<file path="src/rtl/z2_bus_cycle.sv">
// Zorro II / 68000 slave bus-cycle sequencer: strobe synchronisation, target latch,
// per-target wait states, DTACK and data-buffer control for the host bus.
module z2_bus_cycle #(
    parameter int SYNC_STAGES = 2,
    parameter int WAIT_RAM    = 1,
    parameter int WAIT_IO     = 4,
    parameter int WAIT_FLASH  = 6,
    parameter int TIMEOUT     = 255
) (
    input  logic       CLK,
    input  logic       RESET_n,
    input  logic       AS_n,
    input  logic       UDS_n,
    input  logic       LDS_n,
    input  logic       RW,
    input  logic       autoconfig_cycle,
    input  logic       ac_dtack,
    input  logic       ram_access,
    input  logic       ide_access,
    input  logic       ctrl_access,
    input  logic       flash_access,
    output logic [1:0] z2_state,
    output logic       dtack_oe,
    output logic       data_oe,
    output logic       wr_strobe,
    output logic [2:0] target,
    output logic       timeout
);

    typedef enum logic [1:0] {
        S_IDLE  = 2'b00,
        S_START = 2'b01,
        S_DATA  = 2'b10,
        S_END   = 2'b11
    } state_t;

    localparam logic [2:0] TGT_NONE  = 3'd0;
    localparam logic [2:0] TGT_AC    = 3'd1;
    localparam logic [2:0] TGT_IDE   = 3'd2;
    localparam logic [2:0] TGT_CTRL  = 3'd3;
    localparam logic [2:0] TGT_RAM   = 3'd4;
    localparam logic [2:0] TGT_FLASH = 3'd5;

    localparam logic [7:0] W_RAM   = WAIT_RAM[7:0];
    localparam logic [7:0] W_IO    = WAIT_IO[7:0];
    localparam logic [7:0] W_FLASH = WAIT_FLASH[7:0];
    localparam logic [7:0] W_TOUT  = TIMEOUT[7:0];

    state_t                 state;
    logic [SYNC_STAGES-1:0] as_sync;
    logic [SYNC_STAGES-1:0] uds_sync;
    logic [SYNC_STAGES-1:0] lds_sync;
    logic                   as_s;
    logic                   ds_s;
    logic [7:0]             wait_cnt;
    logic [7:0]             wait_limit;
    logic [2:0]             decode_target;
    logic                   ack;

    // Strobes are synchronised individually; ds_s is low when either byte strobe is low.
    always_ff @(posedge CLK or negedge RESET_n) begin
        if (!RESET_n) begin
            as_sync  <= '1;
            uds_sync <= '1;
            lds_sync <= '1;
        end else begin
            as_sync  <= {as_sync[SYNC_STAGES-2:0], AS_n};
            uds_sync <= {uds_sync[SYNC_STAGES-2:0], UDS_n};
            lds_sync <= {lds_sync[SYNC_STAGES-2:0], LDS_n};
        end
    end

    assign as_s = as_sync[SYNC_STAGES-1];
    assign ds_s = uds_sync[SYNC_STAGES-1] & lds_sync[SYNC_STAGES-1];

    always_comb begin
        decode_target = TGT_NONE;
        if (autoconfig_cycle)  decode_target = TGT_AC;
        else if (ide_access)   decode_target = TGT_IDE;
        else if (ctrl_access)  decode_target = TGT_CTRL;
        else if (ram_access)   decode_target = TGT_RAM;
        else if (flash_access) decode_target = TGT_FLASH;
    end

    always_comb begin
        wait_limit = 8'd0;
        case (target)
            TGT_IDE, TGT_CTRL: wait_limit = W_IO;
            TGT_RAM:           wait_limit = W_RAM;
            TGT_FLASH:         wait_limit = W_FLASH;
            default:           wait_limit = 8'd0;
        endcase
    end

    // Autoconfig acknowledges itself; everything else is a fixed wait count.
    assign ack = (target == TGT_AC) ? ac_dtack : (wait_cnt == wait_limit);

    always_ff @(posedge CLK or negedge RESET_n) begin
        if (!RESET_n) begin
            state     <= S_IDLE;
            dtack_oe  <= 1'b0;
            data_oe   <= 1'b0;
            wr_strobe <= 1'b0;
            timeout   <= 1'b0;
            target    <= TGT_NONE;
            wait_cnt  <= 8'd0;
        end else begin
            wr_strobe <= 1'b0;
            timeout   <= 1'b0;
            case (state)
                S_IDLE: begin
                    if (!as_s) state <= S_START;
                end
                S_START: begin
                    if (as_s) begin
                        state <= S_IDLE;
                    end else if (!ds_s) begin
                        target   <= decode_target;
                        wait_cnt <= 8'd0;
                        if (decode_target == TGT_NONE) begin
                            state <= S_END;
                        end else begin
                            state     <= S_DATA;
                            data_oe   <= RW;
                            wr_strobe <= ~RW;
                        end
                    end
                end
                S_DATA: begin
                    if (wait_cnt != 8'hFF) wait_cnt <= wait_cnt + 8'd1;
                    // Abort beats ack, and ack beats timeout.
                    if (as_s) begin
                        state    <= S_IDLE;
                        dtack_oe <= 1'b0;
                        data_oe  <= 1'b0;
                        target   <= TGT_NONE;
                    end else if (ack) begin
                        state    <= S_END;
                        dtack_oe <= 1'b1;
                    end else if (wait_cnt == W_TOUT) begin
                        state   <= S_END;
                        timeout <= 1'b1;
                    end
                end
                S_END: begin
                    if (as_s) begin
                        state    <= S_IDLE;
                        dtack_oe <= 1'b0;
                        data_oe  <= 1'b0;
                        target   <= TGT_NONE;
                    end
                end
                default: state <= S_IDLE;
            endcase
        end
    end

    assign z2_state = state;

endmodule

</file>
<file path="config.mk">
export PLATFORM = asap7
export DESIGN_NAME = z2_bus_cycle
export DESIGN_NICKNAME = d
export VERILOG_FILES = /design/src/rtl/z2_bus_cycle.sv
export SDC_FILE = /design/constraint.sdc
export NUM_CORES = 1
export LEC_CHECK = 0
export BUFFER_PORTS_ARGS = -buffer_cell BUFx2_ASAP7_75t_R
export CAP_MARGIN = 10
export CORE_AREA = 0.8 0.8 8.6 8.8
export CORNER = BC
export DETAILED_ROUTE_END_ITERATION = 10
export DIE_AREA = 0 0 9.4 9.6
export GPL_TIMING_DRIVEN = 0
export PLACE_DENSITY = 0.5
export SYNTH_ARGS = -nofsm -noshare
export SYNTH_HDL_FRONTEND = slang
export SYNTH_SLANG_ARGS = --single-unit
</file>
<file path="constraint.sdc">
# times in ps, capacitances in fF
create_clock -name CLK -period 200 [get_ports CLK]
set_clock_uncertainty 20 [all_clocks]
set_input_delay 40 -clock CLK [delete_from_list [all_inputs] [get_ports CLK]]
set_output_delay 40 -clock CLK [all_outputs]
set_load 1 [all_outputs]
</file>
==> results of run 1 <==
area by class of cell:
cell class,instances,share of cell area
tie,23,0.0425
sequential,23,0.368
timing repair buffer,42,0.137
tap,58,0.0714
inverter,24,0.0462
buffer,1,0.00616
multi-input combinational,72,0.315
clock buffer,3,0.00924
clock inverter,1,0.00369
sequential cells by signal, indices dropped and copies added (netlist names):
register   count
target         3
data_oe        1
wait_cnt       8
z2_state       2
wr_strobe      1
uds_sync       2
lds_sync       2
as_sync        2
dtack_oe       1
timeout        1
power groups by stage:
stage | Clock (mW) | Combinational [mW] | Sequential [mW]
after floorplan | 0 | 0.123 | 0.188
after global placement | 0 | 0.158 | 0.192
after detailed placement | 0 | 0.159 | 0.192
after CTS | 0.0854 | 0.192 | 0.178
after global routing | 0.0904 | 0.207 | 0.180
final | 0.0824 | 0.195 | 0.177
routing by layer:
layer	wire length, um	GRT usage
M2	140	0.119
M3	161	0.0962
M4	27	0.0123
M5	8	0.0165
M6	0	0
M7	0	0
cell usage in the layout, fill, tap and decap left out, drive strengths merged:
cell type  count
OR2            6
AND5           2
AOI21          1
AO21          11
AND3           6
OA21           7
AO211          1
DFFASRHQN     23
OA222          1
NOR2           7
OR5            2
AO32           2
BUF           46
INV           25
OR4            4
OA211          5
NAND2          4
AND4           2
OAI21          4
AO22           1
TIEHI         23
AND2           2
OR3            4
cell usage after synthesis:
cell	number
INVx2_ASAP7_75t_R	2
OR2x4_ASAP7_75t_R	1
OR5x1_ASAP7_75t_R	2
AO21x1_ASAP7_75t_R	11
OAI21x1_ASAP7_75t_R	4
OA211x2_ASAP7_75t_R	5
AND2x4_ASAP7_75t_R	1
AO211x2_ASAP7_75t_R	1
NOR2x2_ASAP7_75t_R	1
AO22x1_ASAP7_75t_R	1
AND2x2_ASAP7_75t_R	1
OR4x1_ASAP7_75t_R	3
NOR2x1_ASAP7_75t_R	6
AND5x1_ASAP7_75t_R	2
OA222x2_ASAP7_75t_R	1
AO32x1_ASAP7_75t_R	1
AOI21x1_ASAP7_75t_R	1
OA21x2_ASAP7_75t_R	7
AND3x1_ASAP7_75t_R	6
BUFx6f_ASAP7_75t_R	1
NAND2x1_ASAP7_75t_R	4
OR4x2_ASAP7_75t_R	1
AND4x2_ASAP7_75t_R	1
AND4x1_ASAP7_75t_R	1
OR2x2_ASAP7_75t_R	5
INVx1_ASAP7_75t_R	22
AO32x2_ASAP7_75t_R	1
TIEHIx1_ASAP7_75t_R	1
OR3x1_ASAP7_75t_R	3
DFFASRHQNx1_ASAP7_75t_R	23
OR3x4_ASAP7_75t_R	1
critical path: cells and delay by family, from the launching register on:
kind | cells | cell delay (ps)
flops | 1 | 52
simple gates | 2 | 53
compound gates | 3 | 62
how the worst min path moves through the flow:
stage | from | endpoint | slack (ps) | cells past startpoint
after floorplan | RESET_n | as_sync[0] | -6 | 0
after global placement | uds_sync[0] | uds_sync[1] | 11 | 1
after detailed placement | uds_sync[0] | uds_sync[1] | 11 | 1
after CTS | ide_access | target[2] | 0.7 | 3
after global routing | ide_access | target[2] | 0.2 | 3
final | RESET_n | timeout | 0.9 | 2
kinds of logic (layout without fill, tap and decap cells):
kind of cell,count (synthesis),in the layout,share of synthesized area
AND/OR/NAND/NOR,39,39,0.220
AO/OA/AOI/OAI,33,33,0.208
buffers and inverters,25,71,0.0702
flip-flops,23,23,0.500
other,1,23,0.00251
timing repair:
item | CTS | global route
hold endpoints to repair | 23 | 0
gates resized for setup | 0 | 1
hold buffers | 9 | 0
setup buffers | 7 | 6
setup endpoints to repair | 8 | 5
pin swaps | 1 | 3
==> flow_metrics.tcl, run 1 <==
set metrics [dict create \
    maxClockFrequency_mhz 5030 \
    vias_per_cell 5.36 \
    critPathLaunch "wait_cnt[0]" \
    period_needed_ps 199 \
    syn-cell-area_um2 17.5 \
    outcome "completed" \
    initial_utilization 0.287 \
    antenna_cells_inserted 0 \
    setup_violations 0 \
    sequential_cell_area_um2 8.72 \
    root_buffer "BUFx2_ASAP7_75t_R" \
    drtPass1Iterations 3 \
    worst_ep_required_time_ps 205 \
    die_width_um 9.40 \
    r2r-end "wait_cnt[4]" \
    coreArea_um2 60.9 \
    grt.total_usage 0.0500 \
    clkLatencyLatePin_ps 37 \
    dominant_cells_by_area_after_synthesis "DFFASRHQNx1_ASAP7_75t_R, AO21x1_ASAP7_75t_R, INVx1_ASAP7_75t_R, OA21x2_ASAP7_75t_R, OA211x2_ASAP7_75t_R" \
    cpMaxStageDelayCell "DFFASRHQNx1_ASAP7_75t_R" \
    placed_cells 221 \
    ys_warn_count 1 \
    detail_route.drc_violations 0 \
    reg2regPathDepth 5 \
    timing.critical_path.from_type "flop" \
    grt_max_degree 24 \
    slew_viol_final 0 \
    crit-reg2reg-launch "wait_cnt[0]" \
    fin_total_pwr_mw 0.455 \
    totalNegativeSetupSlack_ps 0 \
    stdcell_area_um2 23.7 \
    comb_power_share 0.429 \
    layout-drive-gt1-share 0.407 \
    power.ir.vdd_worst_mv 4.11 \
    power.density_cell_area_nw_per_um2 19200 \
    critical_path.endpoint_type "flop" \
    path_clk_slew_ps 32 \
    first_global_vias 1263 \
    timing.critical_path.cells "OR4x2 -> OA211x2 -> NOR2x2 -> AO21x1 -> AO32x2" \
    dieArea_um2 90.2 \
    top_level_ports 21 \
    cts-root-to-sink-buffers 2 \
    chipHeight_um 9.60 \
    utilization 0.389 \
    post_synth.cell_area_avg_um2 0.144 \
    dp.final_hpwl_um 239 \
    n_fill_cell 325 \
    fin_crit_sh 0.995 \
    post_synth_inst_count 121 \
    final_hold_violations 0 \
    setup_slack_ps 1.01 \
    timing.setup.critical_path_class "flop to flop" \
    cts-htree-levels 1 \
    multi_input_gate_area_um2 7.46 \
    buffer_ports.inserted 20 \
    worst_ep_arrival_time_ps 204 \
    sequential_share_of_power 0.390 \
    ys_seq_area_frac 0.500 \
    drv.max_cap_violation_count 0 \
    num_vias 1325 \
    globalplace.congestion 0.515 \
    synth-seq-cells 23 \
    rows 29 \
    net-switching-power_mw 0.170 \
    fin_nets 202 \
    netlist.area_leader.share 0.500 \
    wire_per_inst_um 1.36 \
    crit_end "wait_cnt[4]" \
    p_clk_frac 0.181 \
    hold_ws_ps 0.944 \
    worst_hold_path_type "input pin to async pin" \
    p_leak_nw 11.9 \
    grt_first_pass_wirelength_um 572 \
    synth.largest_area_cell "DFFASRHQNx1_ASAP7_75t_R" \
    dp_slack_ps -8.68 \
    worst_slew_margin_rel 0.747 \
    post_synthesis_to_final_layout_area_growth_pct 35.7 \
    rsz0062_at_grt "yes" \
    stdcell_count 247 \
    timing.reg2reg.setup_slack_ps 1 \
    post_synth_num_cell_types 31 \
    max_stage_delay_ps 52 \
    crit_path_max_fanout 7 \
    clock_sinks 23 \
    first_iter_violations 17 \
    power.switching_fraction 0.373 \
    overflow 0 \
    intPower_mw 0.286 \
    numCtsBuffers 3 \
    tritoncts_clock_tree "done" \
    routed_wl_um 337 \
    final_antenna_net_count 0 \
    place_area_um2 21.6 \
    slew_at_the_pin_closest_to_its_max_slew_limit_ps 80.9 \
]
Note: power is estimated with default switching activity, not from simulation.
==> run 2: changes to the inputs <==
==> config.mk (replaced) <==
export PLATFORM = asap7
export DESIGN_NAME = z2_bus_cycle
export DESIGN_NICKNAME = d
export VERILOG_FILES = /design/src/rtl/z2_bus_cycle.sv
export SDC_FILE = /design/constraint.sdc
export NUM_CORES = 1
export LEC_CHECK = 0
export ABC_AREA = 1
export BUFFER_PORTS_ARGS = -buffer_cell BUFx2_ASAP7_75t_R
export CAP_MARGIN = 10
export CORE_AREA = 0.8 0.8 9.5 9.7
export CORNER = BC
export DETAILED_ROUTE_END_ITERATION = 10
export DIE_AREA = 0 0 10.3 10.5
export GPL_TIMING_DRIVEN = 0
export PLACE_DENSITY = 0.49
export SYNTH_ARGS = -nofsm -noshare
export SYNTH_HDL_FRONTEND = slang
export SYNTH_SLANG_ARGS = --single-unit
==> run 2 against run 1 <==
Compared with the run above: the flow now finishes with violations (negative setup slack); utilization hardly changed; register-to-register slack worse by 4 ps; global-route usage is 0.25 points lower; final cell count is 20% higher; area after synthesis is 24% higher; non-clock buffer count is 11 higher; sequential power is 11% higher; largest cell class is now multi-input gates; highest routed layer unchanged.
==> flow_metrics.tcl, run 2 <==
set metrics [dict create \
    post_synth.cell_area_avg_um2 0.137 \
    hold_ws_ps 1.80 \
    first_iter_violations 17 \
    first_global_vias 1427 \
    netlist.area_leader.share 0.402 \
    final_common_cell "BUFx2_ASAP7_75t_R" \
    grt.total_usage 0.0476 \
    post_synth_inst_count 158 \
    synth_top_cells_by_count "INVx1_ASAP7_75t_R, DFFASRHQNx1_ASAP7_75t_R, NAND2x1_ASAP7_75t_R" \
    maxClockFrequency_mhz 4920 \
    outcome "finished with violations" \
    reg_top3 "wait_cnt: 8 flops, target: 3 flops" \
    numCtsBuffers 3 \
    dominantRegCellSynth "DFFASRHQNx1_ASAP7_75t_R" \
    worst_ep_arrival_time_ps 208 \
    top_level_ports 21 \
    final_hold_violations 0 \
    synth-seq-cells 23 \
    cts-root-to-sink-buffers 2 \
    antenna_cells_inserted 0 \
    tritoncts_clock_tree "done" \
    coreArea_um2 74.6 \
    critPathTopFamily "buffers and inverters" \
    slew_at_the_pin_closest_to_its_max_slew_limit_ps 83.8 \
    initial_utilization 0.290 \
    crit-reg2reg-launch "wait_cnt[0]" \
    setup_slack_ps -3.33 \
    post_synth_num_cell_types 27 \
    detail_route.drc_violations 0 \
    fin_crit_sh 1.02 \
    dominant_cells_by_area_after_synthesis "DFFASRHQNx1_ASAP7_75t_R, NAND3x1_ASAP7_75t_R, NAND2x1_ASAP7_75t_R, OAI21x1_ASAP7_75t_R, INVx1_ASAP7_75t_R" \
    slew_viol_final 0 \
    timing.critical_path.from_type "flop" \
    layout-drive-gt1-share 0.330 \
    critical_path.endpoint_type "flop" \
    drtPass1Iterations 2 \
    p_leak_nw 15.1 \
    die_width_um 10.3 \
    synth.largest_area_cell "DFFASRHQNx1_ASAP7_75t_R" \
    final_antenna_net_count 0 \
    stdcell_count 297 \
    overflow 0 \
    grt_first_pass_wirelength_um 668 \
    worst_slew_margin_rel 0.738 \
    setup_violations 2 \
    critPathLaunch "wait_cnt[0]" \
    drv.max_cap_violation_count 0 \
    clkLatencyLatePin_ps 37 \
    num_vias 1494 \
    ys_seq_area_frac 0.402 \
    timing.reg2reg.setup_slack_ps -3 \
    grt_max_degree 24 \
    wp_buf_inv 4 \
    vias_per_cell 5.03 \
    dieArea_um2 108 \
    fin_nets 246 \
    regMostFlops "wait_cnt" \
    timing.setup.critical_path_class "flop to flop" \
    buffer_ports.inserted 20 \
    routed_m4_length_um 24 \
    critical-path-top-cell-by-count "OAI21x1_ASAP7_75t_R" \
    synth.most_common_cell "INVx1_ASAP7_75t_R" \
    utilization 0.389 \
    worst_ep_required_time_ps 204 \
    ys_warn_count 1 \
    syn-cell-area_um2 21.7 \
    crit_path_max_fanout 5 \
    asyncSetResetFlopFracSynth 1.00 \
    path_clk_slew_ps 32 \
    dp.final_hpwl_um 277 \
    timing.critical_path.cells "BUFx6f -> BUFx6f -> AO21x1 -> NAND3x1 -> INVx1 -> OAI21x1 -> OAI21x1 -> BUFx3 -> OAI21x1" \
    wl_m2_um 176 \
    rows 32 \
    crit_end "z2_state[0]" \
    rsz0062_at_grt "yes" \
    root_buffer "BUFx2_ASAP7_75t_R" \
    failed_checks "negative setup slack" \
    fin_total_pwr_mw 0.716 \
    period_needed_ps 203 \
    cpMaxStageDelayCell "DFFASRHQNx1_ASAP7_75t_R" \
    clock_sinks 23 \
    layout.cells.most_common_list "BUFx2_ASAP7_75t_R, INVx1_ASAP7_75t_R, DFFASRHQNx1_ASAP7_75t_R, TIEHIx1_ASAP7_75t_R, NAND2x1_ASAP7_75t_R" \
    power.density_cell_area_nw_per_um2 24600 \
    routed_wl_um 392 \
    number_of_flip_flops_in_the_largest_register 8 \
    r2r-end "z2_state[0]" \
    worstSetupPathDepth 9 \
    placed_cells 264 \
    chipHeight_um 10.5 \
    reg2regPathDepth 9 \
    power.ir.vdd_worst_mv 5.00 \
    cts-htree-levels 1 \
    wire_per_inst_um 1.32 \
    worst_hold_path_type "input pin to flop" \
    post_synthesis_to_final_layout_area_growth_pct 34.0 \
    dp_slack_ps -11.8 \
    globalplace.congestion 0.508 \
    max_stage_delay_ps 46 \
    m3RoutedLength_um 186 \
]
## run 2: layout make-up
class                   count  area, um^2
inverters                  33        1.56
plain buffers               5       0.598
clock buffers               4       0.452
flip-flops and latches     23        8.72
repair buffers             49        3.95
multi-input cells          96        10.9
fillers                   387        45.6
well taps                  64        1.87
tie cells                  23        1.01
## run 2: metal layers
| layer | vias up | GRT usage | share of wire |
|---|---|---|---|
| M7 | - | 0 | 0 |
| M6 | 0 | 0 | 0 |
| M5 | 0 | 0.0109 | 0.013 |
| M4 | 7 | 0.00992 | 0.061 |
| M3 | 47 | 0.0968 | 0.47 |
| M2 | 818 | 0.113 | 0.45 |
| M1 | 622 | - | - |
## run 2: worst reg2reg max path, stage by stage (launching register included)
cell and delay, ps:
DFFASRHQNx1_ASAP7_75t_R 46, BUFx6f_ASAP7_75t_R 17, BUFx6f_ASAP7_75t_R 14, AO21x1_ASAP7_75t_R 17, NAND3x1_ASAP7_75t_R 16, INVx1_ASAP7_75t_R 10, OAI21x1_ASAP7_75t_R 16, OAI21x1_ASAP7_75t_R 12
BUFx3_ASAP7_75t_R 16, OAI21x1_ASAP7_75t_R 8
## run 2: what timing repair did
item | 4_1_cts | 5_1_grt
gates resized for setup | 0 | 3
setup buffers | 11 | 7
cloned | 0 | 0
endpoints found under the hold margin | 21 | 2
setup endpoints to repair | 11 | 12
pin swaps | 11 | 5
hold buffers | 9 | 2
## run 2: where the power goes
part	switching, mW	internal (mW)	total, mW	leakage (nW)
clock	0.0579	0.0546	0.112	0.359
sequential	0.0231	0.173	0.196	2.50
combinational	0.228	0.179	0.407	12.3
total	0.309	0.406	0.716	15.1
## run 2: worst min path at each step
stage / startpoint / end / slack [ps] / cells after the start
2_1_floorplan: RESET_n / as_sync[0] / -6 / 0
3_3_place_gp: uds_sync[0] / uds_sync[1] / 11 / 1
3_5_place_dp: uds_sync[0] / uds_sync[1] / 11 / 1
4_1_cts: autoconfig_cycle / target[1] / 0.03 / 3
5_1_grt: AS_n / as_sync[0] / 0.07 / 3
6_report: AS_n / as_sync[0] / 2 / 3
## run 2: kinds of logic (layout without fill, tap and decap cells)
kind of cell           after synthesis  in the layout  synth area share
AOI/OAI and AO/OA                   34             34             0.171
buffers and inverters               38             91            0.0962
DFF                                 23             23             0.402
other                                1             23           0.00202
and+or+nand+nor                     62             62             0.328
## run 2: stage by stage
step,setup TNS (ps),cell area [um^2]
CTS,-86.8,28.2
finish,-5.74,29.0
floorplan,0,22.6
detailed placement,-83.6,26.0
global route,-82.9,29.0
global placement,-76.5,26.0
